==> src/rtl/io_unit.sv <==
// io_unit: switch/key IN port plus seven-segment and LCD OUT port for an instruction stream.
// Latency: IN result, digit writes and LCD writes land 1 cycle after acceptance; decimal display (addr 31) holds ready low 33 cycles.
// Backpressure: ready=0 while a decimal conversion runs; valid seen with ready=0 is dropped, never queued.
// Optional feature macro: IO_UNIT_DEBOUNCE_EN (per-key stable-count debouncing).
module io_unit #(
  parameter int NUM_SW     = 18,
  parameter int NUM_KEY    = 4,
  parameter int NUM_HEX    = 8,
  parameter int DEB_CYCLES = 4
) (
  input  logic                 clock,
  input  logic                 reset_n,
  input  logic [5:0]           opcode,
  input  logic [4:0]           address,
  input  logic [31:0]          data,
  input  logic                 valid,
  output logic                 ready,
  input  logic [NUM_SW-1:0]    sw,
  input  logic [NUM_KEY-1:0]   key,
  output logic [31:0]          in_data,
  output logic                 in_valid,
  output logic [7*NUM_HEX-1:0] hex,
  output logic [31:0]          lcd_data,
  output logic                 lcd_line,
  output logic                 lcd_we
);

  localparam logic [5:0] OP_IN     = 6'b011011;
  localparam logic [5:0] OP_OUT    = 6'b011100;
  localparam logic [6:0] SEG_BLANK = 7'b1111111;
  localparam logic [6:0] SEG_DASH  = 7'b1111110;

  typedef enum logic [1:0] {S_IDLE, S_CONVERT, S_WRITE} state_t;

  state_t state, state_nxt;

  // Active-low segment pattern, bit0 = segment g; anything above 9 is blank.
  function automatic logic [6:0] seg_code(input logic [31:0] v);
    logic [6:0] s;
    case (v)
      32'd0:   s = 7'b0000001;
      32'd1:   s = 7'b1001111;
      32'd2:   s = 7'b0010010;
      32'd3:   s = 7'b0000110;
      32'd4:   s = 7'b1001100;
      32'd5:   s = 7'b0100100;
      32'd6:   s = 7'b0100000;
      32'd7:   s = 7'b0001111;
      32'd8:   s = 7'b0000000;
      32'd9:   s = 7'b0001100;
      default: s = SEG_BLANK;
    endcase
    return s;
  endfunction

  logic [NUM_SW-1:0]  sw_s1, sw_s2;
  logic [NUM_KEY-1:0] key_s1, key_s2;
  logic [NUM_KEY-1:0] key_pressed;

  // Two-flop synchronisers for the asynchronous switch and key pins.
  always_ff @(posedge clock or negedge reset_n) begin
    if (!reset_n) begin
      sw_s1  <= '0;
      sw_s2  <= '0;
      key_s1 <= '0;
      key_s2 <= '0;
    end else begin
      sw_s1  <= sw;
      sw_s2  <= sw_s1;
      key_s1 <= key;
      key_s2 <= key_s1;
    end
  end

`ifdef IO_UNIT_DEBOUNCE_EN
  localparam int CW = (DEB_CYCLES > 2) ? $clog2(DEB_CYCLES) : 1;
  logic [CW-1:0] deb_cnt [NUM_KEY];

  // Pressed state flips only after the synchronised key disagrees with it for DEB_CYCLES straight cycles.
  always_ff @(posedge clock or negedge reset_n) begin
    if (!reset_n) begin
      key_pressed <= '0;
      for (int i = 0; i < NUM_KEY; i++) deb_cnt[i] <= '0;
    end else begin
      for (int i = 0; i < NUM_KEY; i++) begin
        // key is active-low, so "disagrees" means the raw level equals the pressed flag.
        if (key_s2[i] == key_pressed[i]) begin
          if (deb_cnt[i] == CW'(DEB_CYCLES - 1)) begin
            key_pressed[i] <= ~key_pressed[i];
            deb_cnt[i]     <= '0;
          end else begin
            deb_cnt[i] <= deb_cnt[i] + 1'b1;
          end
        end else begin
          deb_cnt[i] <= '0;
        end
      end
    end
  end
`else
  assign key_pressed = ~key_s2;
`endif

  logic accept, do_in, do_out;
  assign ready  = (state == S_IDLE);
  assign accept = valid && ready;
  assign do_in  = accept && (opcode == OP_IN);
  assign do_out = accept && (opcode == OP_OUT);

  logic in_bit;

  // IN address map: switches first, then keys, everything else reads 0.
  always_comb begin
    in_bit = 1'b0;
    for (int i = 0; i < NUM_SW; i++)
      if (address == 5'(i)) in_bit = sw_s2[i];
    for (int i = 0; i < NUM_KEY; i++)
      if (address == 5'(NUM_SW + i)) in_bit = key_pressed[i];
  end

  logic [31:0] bin_q;
  logic [39:0] bcd_q;
  logic [4:0]  cnt_q;
  logic [39:0] bcd_adj;
  logic [71:0] dd_next;

  // Double-dabble add-3 correction on every BCD digit before the shift.
  always_comb begin
    bcd_adj = bcd_q;
    for (int d = 0; d < 10; d++)
      if (bcd_q[4*d +: 4] >= 4'd5) bcd_adj[4*d +: 4] = bcd_q[4*d +: 4] + 4'd3;
  end

  assign dd_next = {bcd_adj, bin_q} << 1;

  logic                 overflow;
  logic                 shown;
  logic [7*NUM_HEX-1:0] dec_hex;

  // Decimal display image: dashes on overflow, otherwise digits with leading zeros blanked.
  always_comb begin
    overflow = 1'b0;
    for (int d = NUM_HEX; d < 10; d++)
      if (bcd_q[4*d +: 4] != 4'd0) overflow = 1'b1;
    shown   = 1'b0;
    dec_hex = '0;
    // Scan from the top digit down; once the first nonzero (or digit 0) is hit, all lower digits show.
    for (int d = NUM_HEX - 1; d >= 0; d--) begin
      if ((bcd_q[4*d +: 4] != 4'd0) || (d == 0)) shown = 1'b1;
      if (overflow)   dec_hex[7*d +: 7] = SEG_DASH;
      else if (shown) dec_hex[7*d +: 7] = seg_code({28'd0, bcd_q[4*d +: 4]});
      else            dec_hex[7*d +: 7] = SEG_BLANK;
    end
  end

  // FSM state register.
  always_ff @(posedge clock or negedge reset_n) begin
    if (!reset_n) state <= S_IDLE;
    else          state <= state_nxt;
  end

  // FSM next state: a decimal request runs 32 shift steps then one display write.
  always_comb begin
    state_nxt = state;
    case (state)
      S_IDLE:    if (do_out && (address == 5'd31)) state_nxt = S_CONVERT;
      S_CONVERT: if (cnt_q == 5'd31) state_nxt = S_WRITE;
      S_WRITE:   state_nxt = S_IDLE;
      default:   state_nxt = S_IDLE;
    endcase
  end

  // Request datapath: IN result, digit/LCD writes, and the conversion shift register.
  always_ff @(posedge clock or negedge reset_n) begin
    if (!reset_n) begin
      in_data  <= '0;
      in_valid <= 1'b0;
      hex      <= {NUM_HEX{SEG_BLANK}};
      lcd_data <= '0;
      lcd_line <= 1'b0;
      lcd_we   <= 1'b0;
      bin_q    <= '0;
      bcd_q    <= '0;
      cnt_q    <= '0;
    end else begin
      in_valid <= do_in;
      lcd_we   <= 1'b0;
      if (do_in) in_data <= {31'd0, in_bit};
      if (do_out) begin
        for (int i = 0; i < NUM_HEX; i++)
          if (address == 5'(i)) hex[7*i +: 7] <= seg_code(data);
        if ((address == 5'd8) || (address == 5'd9)) begin
          lcd_data <= data;
          lcd_line <= address[0];
          lcd_we   <= 1'b1;
        end
        if (address == 5'd31) begin
          bin_q <= data;
          bcd_q <= '0;
          cnt_q <= '0;
        end
      end
      if (state == S_CONVERT) begin
        bcd_q <= dd_next[71:32];
        bin_q <= dd_next[31:0];
        cnt_q <= cnt_q + 5'd1;
      end
      if (state == S_WRITE) hex <= dec_hex;
    end
  end

endmodule

==> config.mk <==
export PLATFORM = ihp-sg13g2
export DESIGN_NAME = io_unit
export DESIGN_NICKNAME = d
export VERILOG_FILES = /design/src/rtl/io_unit.sv
export SDC_FILE = /design/constraint.sdc
export NUM_CORES = 1
export LEC_CHECK = 0
export BUFFER_PORTS_ARGS = -buffer_cell sg13g2_buf_2
export CELL_PAD_IN_SITES_DETAIL_PLACEMENT = 0
export CELL_PAD_IN_SITES_GLOBAL_PLACEMENT = 2
export CORE_UTILIZATION = 34
export DETAILED_ROUTE_END_ITERATION = 12
export PLACE_DENSITY = 0.82
export RECOVER_POWER = 25
export SKIP_CTS_REPAIR_TIMING = 1
export SLEW_MARGIN = 20
export SYNTH_ARGS = -nofsm -noshare
export SYNTH_HDL_FRONTEND = slang
export SYNTH_SLANG_ARGS = --single-unit
==> constraint.sdc <==
create_clock -name clock -period 1.3 [get_ports clock]
set_input_delay 0.26 -clock clock [delete_from_list [all_inputs] [get_ports clock]]
set_output_delay 0.26 -clock clock [all_outputs]
set_load 0.02 [all_outputs]
==> impl_metrics.py, run 1 <==
metrics = {
    "outcome": {
        "status": "finished with violations",
        "violations": "setup timing",
    },
    "floorplanning": {
        "row_count": 65,
        "fp.coreArea_um2": 60700,
        "die_h_um": 283,
        "initial_core_util_pct": 34.3,
        "ios": 192,
        "dieArea_um2": 79800,
        "die_w_um": 283,
        "n_tap_cell": 0,
    },
    "sta": {
        "fin_ws_ns": -0.169,
        "min_period_ns": 1.47,
        "fmax_ghz": 0.681,
        "tightestPinTransition_ns": 0.356,
        "fanout_violations": 0,
        "finalHoldViolCount": 0,
        "finalCritPeriodShare_pct": 113,
        "finalMaxSlewViolations": 0,
        "setup_violations": 134,
        "clock-skew-final_ns": 0.0144,
        "relSlewSlack_pct": 85.8,
        "rsz0062_at_grt": "yes",
        "hold_ws_ns": 0.0434,
    },
    "hold_path": {
        "min_from": "sw[8]",
        "whs_endpoint": "sw_s1[8]",
        "min-delay-path-class": "primary input to flop",
        "whs_path_depth": 1,
    },
    "pwr": {
        "powerDensity_nw_per_um2": 604,
        "vdd_drop_max_mv": 12.4,
        "p_int_mw": 13.2,
        "pwr-share-clk_pct": 33.0,
        "p_sw_mw": 2.91,
        "swShare_pct": 18.1,
        "leakage_nw": 2310,
        "pwr-share-comb_pct": 8.8,
        "p_seq_share_pct": 58.1,
    },
    "critical_path": {
        "r2r_start": "state[0]",
        "cp_max_fo": 6,
        "cp_data_arrival_time_ns": 1.65,
        "r2r-end": "bin_q[22]",
        "worstSetupPathType": "flop to flop",
        "cp.required_ns": 1.48,
        "start_kind": "flop",
        "reg2regPathDepth": 9,
        "endpoint_kind": "flop",
        "startpoint": "state[0]",
        "ff2ff_setup_slack_ns": -0.17,
    },
    "global_routing": {
        "antenna_found_initial": 0,
        "grt_max_degree": 9,
        "overflow": 0,
        "grt_pass1_vias": 10200,
        "grt_pass1_wl_mm": 70.9,
        "grtUsageTotal_pct": 7.49,
    },
    "cts": {
        "cts_tree": "built",
        "clock_latency_ns": 0.31,
        "path_clk_slew_ns": 0.03,
        "root_buffer": "buf_8",
        "htree_levels": 2,
        "clock_path_buffers": 3,
        "cts.sinks": 215,
        "cts_buffers": 32,
    },
    "detailed_routing": {
        "drtAntennaViolNets": 0,
        "first_pass_iters": 5,
        "avgViaCountPerCell": 5.86,
        "vias": 9865,
        "wl_per_cell_um": 28.1,
        "drt_iter0_drc": 377,
        "wl_mm": 47.3,
        "drc": 0,
    },
    "yosys": {
        "ys_types": 37,
        "ys_top_cells_by_area": "dfrbpq_1 51%, mux2_1 9.5%, o21ai_1 5.5%",
        "netlist_area_um2": 20800,
        "yosysTopAreaCellShare_pct": 50.6,
        "synth_ff_type": "dfrbpq_1",
        "synth_area_per_cell_um2": 16.5,
        "syn_inst": 1260,
        "synth-seq-cells": 215,
        "yosysTopAreaCell": "dfrbpq_1",
        "yosysMostFrequentCell": "dfrbpq_1",
        "ys_top_cells_by_count": "215 x dfrbpq_1, 126 x o21ai_1, 109 x buf_1, 109 x mux2_1, 100 x nand2_1",
        "ys_warn_count": 1,
        "ys_seq_area_share_pct": 50.6,
    },
    "layout": {
        "insertedDiodeCount": 0,
        "drive_above_1_share_pct": 21.6,
        "final_util_pct": 43.8,
        "areaGrowthSynthToFinish_pct": 27.7,
        "fin_nets": 1751,
    },
    "placement": {
        "portBuffers": 160,
        "hpwl_mm": 37.2,
        "place.gp.congestion": 0.562,
    },
    "run": {
        "cap_viol_max_count": 0,
    },
}
registers in the layout, indices dropped and copies added, names as in the netlist:
| register | flops |
|---|---|
| in_data | 1 |
| bin_q | 32 |
| key_s1 | 4 |
| sw_s2 | 18 |
| cnt_q | 5 |
| lcd_we | 1 |
| state | 2 |
| sw_s1 | 18 |
| in_valid | 1 |
| lcd_line | 1 |
| lcd_data | 32 |
| bcd_q | 40 |
| key_s2 | 4 |
| hex | 56 |
worst max-delay path: stages (launching register included):
cell      delay, ns
dfrbpq_2       0.19
nor2_2         0.12
nand4_1        0.19
or4_1          0.24
buf_4          0.10
buf_1          0.07
buf_4          0.09
buf_8          0.09
mux2_1         0.13
mux2_1         0.12
cell families (layout without fill, tap and decap cells):
kind of cell    count (synthesis)  after routing  share of synthesized area, %
xor+xnor                       20             20                          1.39
mux                           111            111                          9.86
flops                         215            215                          50.6
compound gates                276            276                          13.1
simple gates                  389            389                          16.4
other cells                     1             31                        0.0348
buf+inv                       248            641                          8.65
per-layer routing:
layer,track usage [%],vias up,wire length (um)
Metal5,0,-,0
Metal2,17.1,4458,24100
Metal4,0.135,0,860
Metal1,-,5254,-
Metal3,13.1,153,22300
cell type report:
type	count	area [um2]
clock inverter	1	5.44
timing repair buffer	507	5190
clock buffer	33	1390
sequential	215	10500
inverter	100	557
multi-input combinational	796	8710
tie	31	225
fill	3646	34100
cells in the final DEF, fill, tap and decap left out, types with 33 or more instances in the layout:
cell type and n:
o21ai_1 126, buf_2 193, dfrbpq_1 213, buf_8 55, nand3_1 52, mux2_1 109, inv_1 98, a21oi_1 79
nand2_1 89, nor2_1 67, buf_16 33, buf_1 238
how the worst max path moves through the flow:
stage               depth (start not counted)  slack [ns]         to
global route                               10       -0.26  bcd_q[19]
detailed placement                         10       -0.42    hex[17]
global placement                           11       -0.44    hex[14]
finish                                      9       -0.17  bin_q[22]
CTS                                         8       -0.16   bin_q[1]
floorplan                                  11       -0.02  bcd_q[37]
metrics by stage:
stage / std cells / setup slack, ns / power, mW / area, um2 / TNS (ns)
2_1_floorplan: 1290 / -0.0199 / 10.3 / 21100 / -0.284
3_3_place_gp: 1619 / -0.444 / 10.8 / 24200 / -36.32
3_5_place_dp: 1619 / -0.423 / 10.8 / 24200 / -37.18
4_1_cts: 1653 / -0.165 / 16.1 / 25600 / -8.23
5_1_grt: 1683 / -0.255 / 16.5 / 26600 / -25.18
6_report: 1683 / -0.169 / 16.1 / 26600 / -11.02
power by group through the flow:
stage	combinational, mW	clock, mW	sequential [mW]
2_1_floorplan	0.927	0	9.36
3_3_place_gp	1.39	0	9.41
3_5_place_dp	1.41	0	9.42
4_1_cts	1.41	5.35	9.34
5_1_grt	1.59	5.59	9.37
6_report	1.42	5.31	9.35
(Power assumes the default switching activity.)
==> inputs of run 2 (changes only) <==
Settings changed: CAP_MARGIN set to 30, PLACE_DENSITY 0.82 to not set, PLACE_DENSITY_LB_ADDON set to 0.3.
Clock period 1.3 ns to 1.2 ns, I/O delays scaled along.
==> impl_metrics.py, run 2 (synthesis gave the netlist of run 1 again) <==
metrics = {
    "pwr": {
        "p_total_mw": 17.5,
        "swShare_pct": 18.0,
        "vdd_drop_max_mv": 11.9,
        "p_sw_mw": 3.14,
        "p_int_mw": 14.3,
        "powerDensity_nw_per_um2": 647,
        "pwr-share-comb_pct": 9.4,
        "leakage_nw": 2270,
        "pwr-share-clk_pct": 32.7,
        "p_seq_share_pct": 57.9,
    },
    "global_routing": {
        "grt_pass1_wl_mm": 72.2,
        "grt_max_degree": 9,
        "grtUsageTotal_pct": 7.70,
        "antenna_found_initial": 0,
        "grt_pass1_vias": 10500,
        "overflow": 0,
    },
    "layout": {
        "fillers": 3713,
        "insertedDiodeCount": 0,
        "final_util_pct": 44.5,
        "fin_nets": 1799,
        "stdcell_count": 1731,
        "drive_above_1_share_pct": 20.2,
        "largest_reg_flops": 56,
        "regMostFlops": "hex",
        "final_common_cell": "buf_1",
        "reg_top3": "hex: 56 flops, bcd_q: 40 flops",
        "design_area_um2": 27000,
        "areaGrowthSynthToFinish_pct": 29.6,
        "mostFrequentLayoutCells": "266 x buf_1, 212 x dfrbpq_1, 198 x buf_2, 126 x o21ai_1, 109 x mux2_1",
    },
    "sta": {
        "finalMaxSlewViolations": 0,
        "fin_ws_ns": -0.135,
        "finalHoldViolCount": 0,
        "finalCritPeriodShare_pct": 111,
        "fanout_violations": 0,
        "fmax_ghz": 0.749,
        "setup_violations": 113,
        "fin_setup_tns_ns": -8.02,
        "hold_ws_ns": 0.162,
        "min_period_ns": 1.33,
        "clock-skew-final_ns": 0.0146,
        "rsz0062_at_grt": "yes",
        "tightestPinTransition_ns": 0.268,
        "relSlewSlack_pct": 89.3,
    },
    "critical_path": {
        "cp_data_arrival_time_ns": 1.52,
        "cp_cell_sequence": "nor2_2 > nand4_1 > or4_1 > buf_8 > buf_2 > mux2_1 > mux2_1",
        "start_kind": "flop",
        "startpoint": "state[0]",
        "worstPathBufferInverterCount": 2,
        "cp.required_ns": 1.39,
        "cp_common_cell": "mux2_1",
        "endpoint_kind": "flop",
        "r2r_start": "state[0]",
        "cp_max_fo": 7,
        "slowest_delay_ns": 0.30,
        "path_delay_family": "simple AND/OR/NAND/NOR gates",
        "cpMaxStageDelayCell": "or4_1",
        "worstSetupPathType": "flop to flop",
    },
    "cts": {
        "cts_tree": "built",
        "cts.sinks": 215,
        "clock_path_buffers": 3,
        "htree_levels": 2,
        "path_clk_slew_ns": 0.03,
        "root_buffer": "buf_8",
        "cts_buffers": 32,
        "clock_latency_ns": 0.31,
    },
    "hold_path": {
        "min-delay-path-class": "primary input to flop",
        "min_from": "data[20]",
    },
    "detailed_routing": {
        "wl_mm": 48.0,
        "wl_per_cell_um": 27.8,
        "avgViaCountPerCell": 5.71,
        "vias": 9886,
        "drc": 0,
        "drtAntennaViolNets": 0,
        "first_pass_iters": 4,
        "drt_iter0_drc": 384,
    },
    "floorplanning": {
        "die_w_um": 283,
        "n_tap_cell": 0,
        "dieArea_um2": 79800,
        "ios": 192,
        "row_count": 65,
        "die_h_um": 283,
        "fp.coreArea_um2": 60700,
        "initial_core_util_pct": 34.3,
    },
    "outcome": {
        "status": "finished with violations",
        "violations": "setup timing",
    },
    "placement": {
        "post-place-ws_ns": -0.388,
        "place.gp.congestion": 0.542,
        "hpwl_mm": 38.0,
        "portBuffers": 160,
        "dp_cells": 1660,
        "placed_area_um2": 24700,
    },
    "run": {
        "cap_viol_max_count": 0,
    },
}
[run 2: path summary, 6_finish.rpt]
path | endpoint | slack (ns) | cells after the start
setup reg to reg | bin_q[12] | -0.13 | 7
hold / removal | lcd_data[20] | 0.16 | 2
min in group asynchronous | bin_q[4] | 0.41 | 2
max in group asynchronous | hex[2] | 0.25 | 4
hold reg to reg | sw_s2[16] | 0.19 | 0
setup / recovery | bin_q[12] | -0.13 | 7
[run 2: final cells by class]
cell class	count	area (um2)	area share, %
inverters	100	557	2.06
repair buffers	555	5620	20.8
flip-flops and latches	215	10500	39.0
clock buffers	33	1390	5.14
multi-input cells	796	8670	32.1
tie cells	31	225	0.833
clock inverters	1	5.44	0.0202
[run 2: per-layer routing]
metal / share of wire (%) / vias to the layer above / global-route usage, % / routed length [um]
Metal5: 0 / - / 0 / 0
Metal2: 50 / 4433 / 17.4 / 24200
Metal3: 48 / 111 / 13.7 / 23100
Metal4: 1.5 / 0 / 0.0323 / 706
Metal1: - / 5342 / - / -
[run 2: power groups by stage]
stage	clock [mW]	combinational, mW	sequential [mW]
after floorplan	0	1.01	10.1
after global placement	0	1.57	10.2
after detailed placement	0	1.58	10.2
after CTS	5.82	1.59	10.1
after global routing	6.07	1.82	10.2
final	5.72	1.64	10.1
